## config.mk

```make
export PLATFORM = ihp-sg13g2
export DESIGN_NAME = lcd_rect_fill_flat
export DESIGN_NICKNAME = d
export VERILOG_FILES = /design/src/rtl/lcd_rect_fill_if.sv /design/src/rtl/lcd_rect_fill.sv /design/src/flat_wrapper.sv
export SDC_FILE = /design/constraint.sdc
export NUM_CORES = 1
export LEC_CHECK = 0
export ABC_AREA = 0
export ABC_CLOCK_PERIOD_IN_PS = 8850
export BUFFER_PORTS_ARGS = -buffer_cell sg13g2_buf_1
export CORE_ASPECT_RATIO = 1.4
export CORE_UTILIZATION = 65
export DETAILED_ROUTE_END_ITERATION = 8
export GPL_TIMING_DRIVEN = 0
export PLACE_DENSITY = 0.84
export SKIP_LAST_GASP = 1
export SYNTH_ARGS = -nofsm -noshare
export SYNTH_HDL_FRONTEND = slang
export SYNTH_SLANG_ARGS = --single-unit
```

## constraint.sdc

```tcl
create_clock -name clk -period 8.85 [get_ports clk]
set_clock_uncertainty 0.15 [all_clocks]
set_input_delay 0.4425 -clock clk [delete_from_list [all_inputs] [get_ports clk]]
set_output_delay 0.4425 -clock clk [all_outputs]
set_load 0.02 [all_outputs]
```

## src/rtl/lcd_rect_fill_if.sv

```systemverilog
// ---------------------------------------------------------------------------
// lcd_rect_fill_if
// Packet stream from the window-fill generator into the SPI transmit FIFO.
//   valid : a packet is presented on data (driven by the master)
//   ready : the sink accepts the packet (driven by the slave)
//   data  : packet {dc, byte}; dc = 0 for command, 1 for data
// A packet moves on a rising clock edge with valid && ready.
// ---------------------------------------------------------------------------
interface lcd_rect_fill_if #(
    parameter int PACKET_WIDTH = 9
);
    logic                    valid;
    logic                    ready;
    logic [PACKET_WIDTH-1:0] data;

    modport master (output valid, output data, input ready);
    modport slave  (input valid, input data, output ready);
endinterface

```

## src/rtl/lcd_rect_fill.sv

```systemverilog
// ---------------------------------------------------------------------------
// lcd_rect_fill
// ST7789V3 window-fill packet generator. A start pulse latches a rectangle
// and an RGB888 colour, then the block streams CASET, RASET, RAMWR and the
// pixel bytes that fill the rectangle, honouring sink backpressure.
//   clk            : sole clock
//   rst            : asynchronous, active-low reset
//   en             : start pulse, sampled in IDLE only
//   x0/x1, y0/y1   : inclusive column / row bounds
//   color          : fill colour {R,G,B}
//   tx             : packet stream (valid/ready/data), master side
//   busy           : a sequence is in progress
//   done           : one-cycle pulse after the last packet is accepted
//   err            : one-cycle pulse when a start is refused (x1<x0 or y1<y0)
// ---------------------------------------------------------------------------
module lcd_rect_fill #(
    parameter int WORD_WIDTH   = 8,
    parameter int PACKET_WIDTH = WORD_WIDTH + 1,
    parameter int X_WIDTH      = 9,
    parameter int Y_WIDTH      = 9,
    parameter int X_OFFSET     = 0,
    parameter int Y_OFFSET     = 0,
    parameter int PIXEL_FMT    = 1
) (
    input  logic               clk,
    input  logic               rst,
    input  logic               en,
    input  logic [X_WIDTH-1:0] x0,
    input  logic [X_WIDTH-1:0] x1,
    input  logic [Y_WIDTH-1:0] y0,
    input  logic [Y_WIDTH-1:0] y1,
    input  logic [23:0]        color,
    lcd_rect_fill_if.master    tx,
    output logic               busy,
    output logic               done,
    output logic               err
);
    // Pixel counter must hold the full-screen count 2^(X_WIDTH+Y_WIDTH).
    localparam int CW = X_WIDTH + Y_WIDTH + 1;

    localparam logic [1:0]       LAST_PHASE = (PIXEL_FMT == 0) ? 2'd1 : 2'd2;
    localparam logic [X_WIDTH:0] X_OFF      = (X_WIDTH + 1)'(X_OFFSET);
    localparam logic [Y_WIDTH:0] Y_OFF      = (Y_WIDTH + 1)'(Y_OFFSET);
    localparam logic [X_WIDTH:0] X_ONE      = 1;
    localparam logic [Y_WIDTH:0] Y_ONE      = 1;
    localparam logic [CW-1:0]    CNT_ONE    = 1;

    typedef enum logic [2:0] {
        IDLE, CASET_CMD, CASET_ARG, RASET_CMD, RASET_ARG, RAMWR_CMD, PIXELS
    } state_t;

    state_t                  state_q, state_d;
    logic [1:0]              arg_q, arg_d;       // argument byte index 0..3
    logic [1:0]              phase_q, phase_d;   // byte within current pixel
    logic [CW-1:0]           cnt_q, cnt_d;       // pixels still to send
    logic [X_WIDTH-1:0]      x0_q, x0_d, x1_q, x1_d;
    logic [Y_WIDTH-1:0]      y0_q, y0_d, y1_q, y1_d;
    logic [23:0]             color_q, color_d;
    logic                    valid_q, valid_d;
    logic [PACKET_WIDTH-1:0] data_q, data_d;
    logic                    busy_q, busy_d;
    logic                    done_q, done_d;
    logic                    err_q, err_d;

    logic                    xfer;
    logic [X_WIDTH:0]        xs_n, xe_n, w_len;
    logic [Y_WIDTH:0]        ys_n, ye_n, h_len;
    logic [15:0]             xs, xe, ys, ye, start_c, end_c;
    logic [CW-1:0]           n_pix;
    logic [WORD_WIDTH-1:0]   arg_byte, pix_byte;
    logic                    unused_color;

    assign xfer = valid_q && tx.ready;

    // Panel coordinates wrap at X_WIDTH+1 / Y_WIDTH+1 bits before widening.
    assign xs_n = {1'b0, x0_q} + X_OFF;
    assign xe_n = {1'b0, x1_q} + X_OFF;
    assign ys_n = {1'b0, y0_q} + Y_OFF;
    assign ye_n = {1'b0, y1_q} + Y_OFF;
    assign xs   = 16'(xs_n);
    assign xe   = 16'(xe_n);
    assign ys   = 16'(ys_n);
    assign ye   = 16'(ye_n);

    assign w_len = {1'b0, x1_q} - {1'b0, x0_q} + X_ONE;
    assign h_len = {1'b0, y1_q} - {1'b0, y0_q} + Y_ONE;
    assign n_pix = CW'(w_len) * CW'(h_len);

    // Low colour bits are dropped by both pixel packings.
    assign unused_color = ^color_q;

    // Control: sequencing, counters and window latch.
    always_comb begin
        // NOTE: every signal gets its hold value first so no path infers a latch.
        state_d = state_q;
        arg_d   = arg_q;
        phase_d = phase_q;
        cnt_d   = cnt_q;
        x0_d    = x0_q;
        x1_d    = x1_q;
        y0_d    = y0_q;
        y1_d    = y1_q;
        color_d = color_q;
        valid_d = valid_q;
        busy_d  = busy_q;
        done_d  = 1'b0;
        err_d   = 1'b0;

        case (state_q)
            IDLE: begin
                if (en) begin
                    if (x1 >= x0 && y1 >= y0) begin
                        x0_d    = x0;
                        x1_d    = x1;
                        y0_d    = y0;
                        y1_d    = y1;
                        color_d = color;
                        busy_d  = 1'b1;
                        valid_d = 1'b1;
                        state_d = CASET_CMD;
                    end else begin
                        err_d = 1'b1;
                    end
                end
            end
            CASET_CMD: if (xfer) begin
                state_d = CASET_ARG;
                arg_d   = '0;
            end
            CASET_ARG: if (xfer) begin
                if (arg_q == 2'd3) state_d = RASET_CMD;
                else               arg_d   = arg_q + 2'd1;
            end
            RASET_CMD: if (xfer) begin
                state_d = RASET_ARG;
                arg_d   = '0;
            end
            RASET_ARG: if (xfer) begin
                if (arg_q == 2'd3) state_d = RAMWR_CMD;
                else               arg_d   = arg_q + 2'd1;
            end
            RAMWR_CMD: if (xfer) begin
                state_d = PIXELS;
                phase_d = '0;
                cnt_d   = n_pix;
            end
            PIXELS: if (xfer) begin
                if (phase_q == LAST_PHASE) begin
                    phase_d = '0;
                    cnt_d   = cnt_q - CNT_ONE;
                    if (cnt_q == CNT_ONE) begin
                        state_d = IDLE;
                        valid_d = 1'b0;
                        busy_d  = 1'b0;
                        done_d  = 1'b1;
                    end
                end else begin
                    phase_d = phase_q + 2'd1;
                end
            end
            default: state_d = IDLE;
        endcase
    end

    // Packet selection: data_q always shows the packet for the state being
    // entered, so a transfer is followed directly by the next packet.
    always_comb begin
        start_c = (state_d == CASET_ARG) ? xs : ys;
        end_c   = (state_d == CASET_ARG) ? xe : ye;

        case (arg_d)
            2'd0:    arg_byte = start_c[15:8];
            2'd1:    arg_byte = start_c[7:0];
            2'd2:    arg_byte = end_c[15:8];
            default: arg_byte = end_c[7:0];
        endcase

        if (PIXEL_FMT == 0) begin
            case (phase_d)
                2'd0:    pix_byte = {color_q[23:19], color_q[15:13]};
                default: pix_byte = {color_q[12:10], color_q[7:3]};
            endcase
        end else begin
            case (phase_d)
                2'd0:    pix_byte = {color_q[23:18], 2'b00};
                2'd1:    pix_byte = {color_q[15:10], 2'b00};
                default: pix_byte = {color_q[7:2], 2'b00};
            endcase
        end

        data_d = data_q;
        if (state_d != IDLE && (xfer || state_q == IDLE)) begin
            case (state_d)
                CASET_CMD:            data_d = {1'b0, 8'h2A};
                RASET_CMD:            data_d = {1'b0, 8'h2B};
                RAMWR_CMD:            data_d = {1'b0, 8'h2C};
                CASET_ARG, RASET_ARG: data_d = {1'b1, arg_byte};
                PIXELS:               data_d = {1'b1, pix_byte};
                default:              data_d = data_q;
            endcase
        end
    end

    always_ff @(posedge clk or negedge rst) begin
        if (!rst) begin
            state_q <= IDLE;
            arg_q   <= '0;
            phase_q <= '0;
            cnt_q   <= '0;
            x0_q    <= '0;
            x1_q    <= '0;
            y0_q    <= '0;
            y1_q    <= '0;
            color_q <= '0;
            valid_q <= 1'b0;
            data_q  <= '0;
            busy_q  <= 1'b0;
            done_q  <= 1'b0;
            err_q   <= 1'b0;
        end else begin
            // NOTE: non-blocking updates keep every flop sampling pre-edge values.
            state_q <= state_d;
            arg_q   <= arg_d;
            phase_q <= phase_d;
            cnt_q   <= cnt_d;
            x0_q    <= x0_d;
            x1_q    <= x1_d;
            y0_q    <= y0_d;
            y1_q    <= y1_d;
            color_q <= color_d;
            valid_q <= valid_d;
            data_q  <= data_d;
            busy_q  <= busy_d;
            done_q  <= done_d;
            err_q   <= err_d;
        end
    end

    assign tx.valid = valid_q;
    assign tx.data  = data_q;
    assign busy     = busy_q;
    assign done     = done_q;
    assign err      = err_q;
endmodule
```

## src/flat_wrapper.sv

```systemverilog
// flat-port wrapper written by rule: the top's interface ports become plain ports
module lcd_rect_fill_flat 
#(
    parameter int WORD_WIDTH   = 8,
    parameter int PACKET_WIDTH = WORD_WIDTH + 1,
    parameter int X_WIDTH      = 9,
    parameter int Y_WIDTH      = 9,
    parameter int X_OFFSET     = 0,
    parameter int Y_OFFSET     = 0,
    parameter int PIXEL_FMT    = 1
)
  (clk, rst, en, x0, x1, y0, y1, color, busy, done, err, tx_valid, tx_data, tx_ready);
  lcd_rect_fill_if #(.PACKET_WIDTH(PACKET_WIDTH)) tx_i ();
  input  logic clk;
  input  logic rst;
  input  logic en;
  input  logic [X_WIDTH-1:0] x0;
  input  logic [X_WIDTH-1:0] x1;
  input  logic [Y_WIDTH-1:0] y0;
  input  logic [Y_WIDTH-1:0] y1;
  input  logic [23:0] color;
  output logic busy;
  output logic done;
  output logic err;
  output wire logic [$bits(tx_i.valid)-1:0] tx_valid;
  output wire logic [$bits(tx_i.data)-1:0] tx_data;
  input wire logic [$bits(tx_i.ready)-1:0] tx_ready;
  assign tx_valid = tx_i.valid;
  assign tx_data = tx_i.data;
  assign tx_i.ready = tx_ready;
  lcd_rect_fill #(.WORD_WIDTH(WORD_WIDTH), .PACKET_WIDTH(PACKET_WIDTH), .X_WIDTH(X_WIDTH), .Y_WIDTH(Y_WIDTH), .X_OFFSET(X_OFFSET), .Y_OFFSET(Y_OFFSET), .PIXEL_FMT(PIXEL_FMT)) u_core (.clk(clk), .rst(rst), .en(en), .x0(x0), .x1(x1), .y0(y0), .y1(y1), .color(color), .tx(tx_i), .busy(busy), .done(done), .err(err));
endmodule
```

* Word level (Yosys, flattened, before mapping)
Index checks and enable logic that the tools add are counted.
Cells by class: add/subtract/negate cells 7, $mul 1, div/mod/pow operators 0, order comparisons 2, equality and inequality tests 24, shift-type cells 0, multiplexer cells 43, bitwise operators 0, reductions and logical operators 18
Operator list (count):
- 19-bit two-way mux | 3
- 9-bit one-hot mux with 5 select lines | 1
- 19-bit one-hot mux with 2 select lines | 1
- 3-bit two-way mux | 12
- 8-bit one-hot mux with 3 select lines | 1
- 3-bit one-hot mux with 7 select lines | 1
- 10-bit by 1-bit adder with 10-bit output, second input constant | 2
- 9-bit by 9-bit subtractor with 10-bit output | 2
- 19-bit by 1-bit equality test with 1-bit output, second input constant | 1
- 10-bit by 10-bit multiplier with 19-bit output | 1
- 19-bit by 1-bit subtractor with 19-bit output, second input constant | 1
- 3-bit equality test, second input constant | 6
- 9-bit >= comparator | 2
- 9-bit two-way mux | 2
- 8-bit one-hot mux with 2 select lines | 1
- 3-bit by 2-bit equality test with 1-bit output, second input constant | 4
- 1-bit two-way mux | 12
- 2-bit two-way mux | 6
- 2-bit by 1-bit != test with 1-bit output, second input constant | 5
- 2-bit one-hot mux with 2 select lines | 2
- 2-bit equality test, second input constant | 3
- 3-bit by 1-bit equality test with 1-bit output, second input constant | 2
- 6-bit AND reduction | 1
- 2-bit OR reduction | 3
- other kinds (14) | 20
Word-level totals: flip-flop bits (word level) 98, latch bits 0, RAM bits 0, ROM bits 0, input port bits 64, memories kept 0

* Depth between registers and ports, before layout
Gate-level depths: netlist of run 1.
word-level depth 9, depth in mapped cells 34, depth with buffers taken out 25

* Least setup slack after synthesis of run 1
Ideal clock, no wire load.
path kind register -> register, start register u_core.x0_q[2], end register u_core.cnt_q[17], setup time 123 ps, data arrival time 4093 ps, required time 8577 ps, path slack 4484 ps, stages on the path, launching flop included 33, path buffers 7, clock period less this slack 4366 ps, cells stage by stage dfrbpq_1 > buf_8 > xnor2_1 > a22oi_1 > buf_4 > a221oi_1 > buf_2 > o21ai_1 > buf_4 > a221oi_1 > buf_2 > nand2b_2 > xnor2_1 > buf_8 > o21ai_1 > a221oi_1 > nor4_1 > or4_1 > nor4_2 > xor2_1 > xnor2_1 > a221oi_1 > nor4_2 > buf_8 > a22oi_1 > or4_1 > o21ai_1 > a21oi_2 > nand2b_2 > nor3_1 > mux2_1 > xor2_1 > o21ai_1
Between the ends: word-level cells in the longest chain between the ends 5
RTL lines:
- start, declared | RTL line lcd_rect_fill.sv:56 | logic [X_WIDTH-1:0] x0_q, x0_d, x1_q, x1_d;
- start signal, assigned | RTL line lcd_rect_fill.sv:210 | x0_q <= '0;
- start signal, assigned | RTL line lcd_rect_fill.sv:226 | x0_q <= x0_d;
- 9-bit by 9-bit subtractor with 10-bit output | RTL line lcd_rect_fill.sv:85 | assign w_len = {1'b0, x1_q} - {1'b0, x0_q} + X_ONE;
- 10-bit by 1-bit adder with 10-bit output | RTL line lcd_rect_fill.sv:85
- 10-bit by 10-bit multiplier with 19-bit output | RTL line lcd_rect_fill.sv:87 | assign n_pix = CW'(w_len) * CW'(h_len);
- 19-bit two-way mux | RTL line lcd_rect_fill.sv:142 | RAMWR_CMD: if (xfer) begin
- 19-bit one-hot mux with 2 select lines | RTL line lcd_rect_fill.sv:109 | case (state_q)
- end signal, assigned | RTL line lcd_rect_fill.sv:225 | cnt_q <= cnt_d;
- end, declared | RTL line lcd_rect_fill.sv:55 | logic [CW-1:0] cnt_q, cnt_d;
Every way passes these cells. The select of a mux whose other input is x is not followed. A chain may end at the register's enable or synchronous reset.

* Worst setup path in the final report of run 1
start register u_core.y1_q[2], end register u_core.cnt_q[18]
Between the ends: word-level cells in the longest chain between the ends 5
RTL lines:
- start, declared | RTL line lcd_rect_fill.sv:57 | logic [Y_WIDTH-1:0] y0_q, y0_d, y1_q, y1_d;
- start signal, assigned | RTL line lcd_rect_fill.sv:229 | y1_q <= y1_d;
- 9-bit by 9-bit subtractor with 10-bit output | RTL line lcd_rect_fill.sv:86 | assign h_len = {1'b0, y1_q} - {1'b0, y0_q} + Y_ONE;
- 10-bit by 1-bit adder with 10-bit output | RTL line lcd_rect_fill.sv:86
- 10-bit by 10-bit multiplier with 19-bit output | RTL line lcd_rect_fill.sv:87
- 19-bit two-way mux | RTL line lcd_rect_fill.sv:142
- 19-bit one-hot mux with 2 select lines | RTL line lcd_rect_fill.sv:109
Every way passes these cells. The select of a mux whose other input is x is not followed.

==> flow_summary.json, run 1 <==
{
  "synth_nets": 1974,
  "ios": 77,
  "period_needed_ns": 5.59,
  "finalHoldViolations": 0,
  "violations": "max-fanout violations",
  "start_util": 0.658,
  "synth_most_common_cell": "nor2_1",
  "worst_slew_pin_slew_ns": 0.487,
  "critPathKind": "reg -> reg",
  "synthCells": 1910,
  "drc": 0,
  "grt-ovfl-total": 0,
  "synth.distinct_cells": 37,
  "core.rowCount": 58,
  "wire_per_inst_um": 27.5,
  "rrSetupSlack_ns": 3.26,
  "synth_common_cells": "200 x nor2_1, 194 x o21ai_1, 177 x nand2_1",
  "netlist.area_leader.share": 0.198,
  "yosys_warnings": 1,
  "post-synth-top-area-cell": "dfrbpq_1",
  "maxCapViolCount": 0,
  "grt_max_degree": 17,
  "track_usage": 0.153,
  "timing.rr.end": "u_core.cnt_q[18]",
  "stdcell_count": 2094,
  "place.gp.congestion": 0.559,
  "fin_util": 0.714,
  "cts_hold_buf": 0,
  "muxShareOfSynthArea": 0.0719,
  "die_w_um": 193,
  "clock_path_buffers": 2,
  "io_buffers": 70,
  "holdCritPathClass": "reg -> reg",
  "startpoint": "u_core.y1_q[2]",
  "setup-violations-final": 0,
  "core_area_sq_um": 34600,
  "synth_seq_area_share": 0.198,
  "area_growth_pct": 8.58,
  "synth-seq-cells": 92,
  "status": "complete, but fails checks",
  "cp.arrival_ns": 5.60,
  "final_max_slew_viol_count": 0,
  "clkSinkCount": 92,
  "rsz0062_at_grt": "no",
  "hold-worst-slack_ns": 0.154,
  "vias_per_cell": 7.15,
  "antenna_found_initial": 0,
  "reg2reg_depth": 34,
  "use_metal4": 0.0365,
  "end_kind": "flip-flop",
  "busiest_layer": "Metal2",
  "crit_path_frequent_cell": "xnor2_1",
  "slowest_stage": "xor2_1",
  "clk_pin_slew_ns": 0.03,
  "fin_crit_sh": 0.632,
  "nNetsFinal": 2156,
  "synthesis.area_sq_um": 22800,
  "drt_pass1_iterations": 5,
  "grt_pass1_wl_um": 89100,
  "fanout_violations": 1,
  "metal2_usage": 0.412,
  "synth_area_leaders": "dfrbpq_1 20%, xnor2_1 8.6%, o21ai_1 7.7%, mux2_1 6.9%, nor2_1 6.4%",
  "post-cts-setup-buffers": 0,
  "worst-path-max-fanout": 8,
  "grt_use_metal3": 0.189,
  "syn_area_per_cell_sq_um": 11.9,
  "ant_nets": 0,
  "hpwlAfterDp_um": 46300,
  "synthSimpleGateAreaFrac": 0.299,
  "die_h_um": 256,
  "fillCellCount": 1728,
  "synth-compound-area-share": 0.212,
  "drt-total-wl_um": 57500,
  "diodes": 0,
  "htreeDepth": 4,
  "dieArea_sq_um": 49500,
  "final.setup.tns_ns": 0,
  "crit_path_end": "u_core.cnt_q[18]",
  "regToRegStartpoint": "u_core.y1_q[2]",
  "required_ns": 8.86,
  "relSlewSlack": 0.806,
  "drtIter0Drc": 1542,
  "grt_pass1_vias": 13500,
  "synthXorXnorAreaFrac": 0.116,
  "synth_ff_type": "dfrbpq_1",
  "cpPeakStageDelay_ns": 0.28,
  "ctsRootBufferMaster": "buf_8",
  "post_cts_resized": 0,
  "tap_cells": 0,
  "vias": 15000,
  "fmax_mhz": 179,
  "startpoint_type": "flip-flop",
  "cts_tree": "built",
  "drive_gt1_frac": 0.0516,
  "synth_comb_area_leader": "simple AND/OR/NAND/NOR gates",
  "dp_cells": 2073,
  "clkLatencyLatePin_ns": 0.30,
  "cts_made_buffers": 17
}
==> routing by layer <==
metal   wire length [um]  part of all wire
Metal2             27700              0.48
Metal5               217            0.0038
Metal4              9390              0.16
Metal3             20200              0.35
==> critical path, delay by kind of cell, from the launching register on <==
kind	cells	cell delay, ns
AO/OA/AOI/OAI	7	0.86
XOR/XNOR	7	1.27
buffers and inverters	9	1.33
flip-flops	1	0.19
AND/OR/NAND/NOR	11	1.63
==> sequential cells by signal, indices dropped and copies added (netlist names), 2 cells and up <==
name and count:
u_core.arg_q 2, u_core.cnt_q 19, u_core.color_q 18, u_core.phase_q 2
u_core.state_q 3, u_core.tx.data 9, u_core.x0_q 9, u_core.x1_q 9
u_core.y0_q 9, u_core.y1_q 9
==> layout by cell type (no fill, tap or decap), types with 3 or more instances in the layout <==
cell type,synthesis,final
or4_1,8,8
nand2b_1,58,58
a21oi_2,3,3
buf_2,42,42
a21oi_1,133,133
or3_1,8,8
nor4_2,9,9
buf_4,21,21
buf_16,0,16
nand3_1,53,53
a22oi_1,68,68
nor2_1,200,200
and2_1,29,29
a221oi_1,44,44
xor2_1,47,47
xnor2_1,135,135
buf_1,164,327
and3_1,12,12
a21o_1,34,34
nor4_1,37,37
and4_1,5,5
dfrbpq_1,92,92
buf_8,6,7
nand2_1,177,177
nor2_2,4,4
mux2_1,86,86
inv_1,61,65
nor2b_1,46,46
or2_1,23,23
nand3b_1,5,5
nor3_1,64,64
nand4_1,34,34
o21ai_1,194,194
==> kinds of logic (layout without fill, tap and decap cells) <==
| logic type | Yosys count | in the layout |
|---|---|---|
| and+or+nand+nor | 778 | 778 |
| AOI/OAI and AO/OA | 476 | 476 |
| buffers and inverters | 294 | 478 |
| xor gates and xnor gates | 182 | 182 |
| DFF | 92 | 92 |
| muxes | 88 | 88 |
==> area by class of cell <==
| cell class | count | area (sq um) | share of cell area |
|---|---|---|---|
| multi-input combinational | 1524 | 15900 | 0.644 |
| sequential | 92 | 4510 | 0.182 |
| clock buffer | 17 | 749 | 0.0303 |
| clock inverter | 4 | 21.8 | 0.000881 |
| inverter | 61 | 332 | 0.0134 |
| buffer | 233 | 2020 | 0.0816 |
| timing repair buffer | 163 | 1180 | 0.0478 |
==> worst min-delay path by stage <==
stage | startpoint | endpoint | slack, ns | depth (start not counted)
global placement | u_core.tx.data[2] | u_core.tx.data[2] | 0.14 | 2
detailed placement | u_core.tx.data[1] | u_core.tx.data[1] | 0.14 | 2
floorplan | u_core.cnt_q[12] | u_core.cnt_q[12] | 0.12 | 2
global route | y1[4] | u_core.y1_q[4] | 0.12 | 2
finish | u_core.tx.data[7] | u_core.tx.data[7] | 0.15 | 2
CTS | u_core.tx.data[1] | u_core.tx.data[1] | 0.15 | 2
==> metrics by stage <==
stage	setup slack, ns	area (sq um)
finish	3.26	24700
global route	2.85	24700
CTS	3.33	24700
detailed placement	3.38	24000
global placement	3.90	23300
floorplan	4.48	22800
Power of run 1 is not shown: default switching activity piles up to over one toggle a cycle in this logic, so the estimate is an artifact.
==> run 2: changes to the inputs <==
--- a/config.mk
+++ b/config.mk
@@ -5,11 +5,11 @@
 export SDC_FILE = /design/constraint.sdc
 export NUM_CORES = 1
 export LEC_CHECK = 0
-export ABC_AREA = 0
-export ABC_CLOCK_PERIOD_IN_PS = 8850
+export ABC_AREA = 1
+export ABC_CLOCK_PERIOD_IN_PS = 5500
 export BUFFER_PORTS_ARGS = -buffer_cell sg13g2_buf_1
 export CORE_ASPECT_RATIO = 1.4
-export CORE_UTILIZATION = 65
+export CORE_UTILIZATION = 63
 export DETAILED_ROUTE_END_ITERATION = 8
 export GPL_TIMING_DRIVEN = 0
 export PLACE_DENSITY = 0.84
==> constraint.sdc (replaced) <==
create_clock -name clk -period 5.5 [get_ports clk]
set_clock_uncertainty 0.15 [all_clocks]
set_input_delay 0.275 -clock clk [delete_from_list [all_inputs] [get_ports clk]]
set_output_delay 0.275 -clock clk [all_outputs]
set_load 0.02 [all_outputs]
==> flow_summary.json, run 2 <==
{
  "status": "complete, but fails checks",
  "violations": "max-fanout violations",
  "wl_metal3_um": 12200,
  "vias_per_cell": 6.31,
  "post-cts-setup-buffers": 0,
  "critPathKind": "reg -> reg",
  "clock_path_buffers": 2,
  "ctsRootBufferMaster": "buf_8",
  "crit_path_frequent_cell": "nand2_2",
  "track_usage": 0.122,
  "drt_pass1_iterations": 7,
  "grt_max_degree": 17,
  "fanout_violations": 1,
  "area_growth_pct": 11.3,
  "die_w_um": 171,
  "pre_cts_slack_ns": 1.14,
  "diodes": 0,
  "final.setup.tns_ns": 0,
  "syn_area_per_cell_sq_um": 11.9,
  "post-synth-top-area-cell": "dfrbpq_1",
  "drive_gt1_frac": 0.0616,
  "dieArea_sq_um": 38400,
  "synthCells": 1361,
  "synthesis.area_sq_um": 16200,
  "cpPeakStageDelay_ns": 0.22,
  "netlist.area_leader.share": 0.278,
  "synth_area_leaders": "dfrbpq_1 28%, xnor2_1 9.7%, nand2_1 8.3%, nor2_1 7.3%, xor2_1 7.0%",
  "top_regs": "u_core.cnt_q (19), u_core.color_q (18)",
  "layout_setup_ws_ns": 1.13,
  "synth_common_cells": "186 x nand2_1, 176 x inv_1, 164 x nor2_1",
  "setup-violations-final": 0,
  "top_layer": "Metal5",
  "clkSinkCount": 92,
  "die_h_um": 225,
  "wl_metal2_um": 19100,
  "worst_slew_pin_slew_ns": 0.458,
  "yosys_warnings": 1,
  "core_area_sq_um": 25100,
  "finalHoldViolations": 0,
  "drc": 0,
  "clkLatencyLatePin_ns": 0.30,
  "required_ns": 5.53,
  "final_cell_mix": "186 x nand2_1, 180 x inv_1, 164 x nor2_1",
  "largest_reg_flops": 19,
  "cts_tree": "built",
  "final_max_slew_viol_count": 0,
  "rsz0062_at_grt": "no",
  "drt-total-wl_um": 36100,
  "synth_ff_type": "dfrbpq_1",
  "largest_register": "u_core.cnt_q",
  "slowest_stage": "dfrbpq_1",
  "io_buffers": 70,
  "hpwlAfterDp_um": 28000,
  "wl_metal4_um": 4690,
  "cp.arrival_ns": 4.39,
  "synth_most_common_cell": "nand2_1",
  "wire_per_inst_um": 23.9,
  "grt_pass1_vias": 8522,
  "antenna_found_initial": 0,
  "ios": 77,
  "final_common_cell": "nand2_1",
  "period_needed_ns": 4.37,
  "fin_crit_sh": 0.794,
  "place.gp.congestion": 0.541,
  "synth_nets": 1425,
  "htreeDepth": 4,
  "nNetsFinal": 1572,
  "ant_nets": 0,
  "drtIter0Drc": 673,
  "worst-path-max-fanout": 8,
  "startpoint_type": "flip-flop",
  "tap_cells": 0,
  "synth.distinct_cells": 32,
  "cts_made_buffers": 17,
  "end_kind": "flip-flop",
  "start_util": 0.648,
  "holdCritPathClass": "in -> reg",
  "clk_pin_slew_ns": 0.03,
  "fmax_mhz": 229,
  "fin_util": 0.721,
  "synth_seq_area_share": 0.278,
  "relSlewSlack": 0.817,
  "core.rowCount": 49,
  "maxCapViolCount": 0,
  "vias": 9533,
  "grt_pass1_wl_um": 54300,
  "synth-seq-cells": 92,
  "grt-ovfl-total": 0
}
## run 2: stage by stage
| stage | instances | hold slack, ns | area [sq um] |
|---|---|---|---|
| 6_report | 1510 | 0.0209 | 18100 |
| 5_1_grt | 1510 | 0.00157 | 18100 |
| 4_1_cts | 1507 | 0.000704 | 18000 |
| 3_5_place_dp | 1475 | 0.140 | 17100 |
| 3_3_place_gp | 1431 | 0.128 | 16700 |
| 2_1_floorplan | 1361 | 0.131 | 16200 |
## run 2: cell type report
cell class	count	area [sq um]
fill	1199	7010
sequential	92	4510
buffer	32	278
multi-input combinational	1052	10400
clock buffer	17	749
timing repair buffer	128	1060
inverter	185	1030
clock inverter	4	21.8
## run 2: critical path, delay by kind of cell, from the launching register on
kind	cells	cell delay [ns]
AOI/OAI and AO/OA	4	0.50
xor gates and xnor gates	1	0.19
buffers and inverters	2	0.24
DFF	1	0.22
and+or+nand+nor	32	2.95
## run 2: timing repair
item,in CTS,in global routing
gates resized for setup,0,0
hold buffers,11,3
hold endpoints to repair,11,3
setup endpoints to repair,0,0
## run 2: cell families after synthesis
logic type	Yosys count	share of synthesized area
flops	92	0.278
buf+inv	217	0.0808
xor+xnor	186	0.166
mux	20	0.0223
simple gates	602	0.306
compound gates	244	0.147
## run 2: metal layers
metal,GRT usage,vias up
Metal1,-,4713
Metal3,0.150,575
Metal4,0.0140,9
Metal2,0.343,4236
Metal5,0,-
## run 2: path summary, 6_finish.rpt
| path | from | endpoint | slack [ns] | depth (start not counted) |
|---|---|---|---|---|
| max | u_core.y1_q[1] | u_core.cnt_q[17] | 1.13 | 39 |
| min | x1[2] | u_core.x1_q[2] | 0.02 | 3 |
| max reg2reg | u_core.y1_q[1] | u_core.cnt_q[17] | 1.13 | 39 |
| min reg2reg | u_core.tx.data[2] | u_core.tx.data[2] | 0.16 | 2 |
| max in group asynchronous | rst | u_core.color_q[10] | 3.98 | 6 |
| min in group asynchronous | rst | u_core.y0_q[0] | 0.23 | 2 |
Power of run 2 is left out for the same reason.
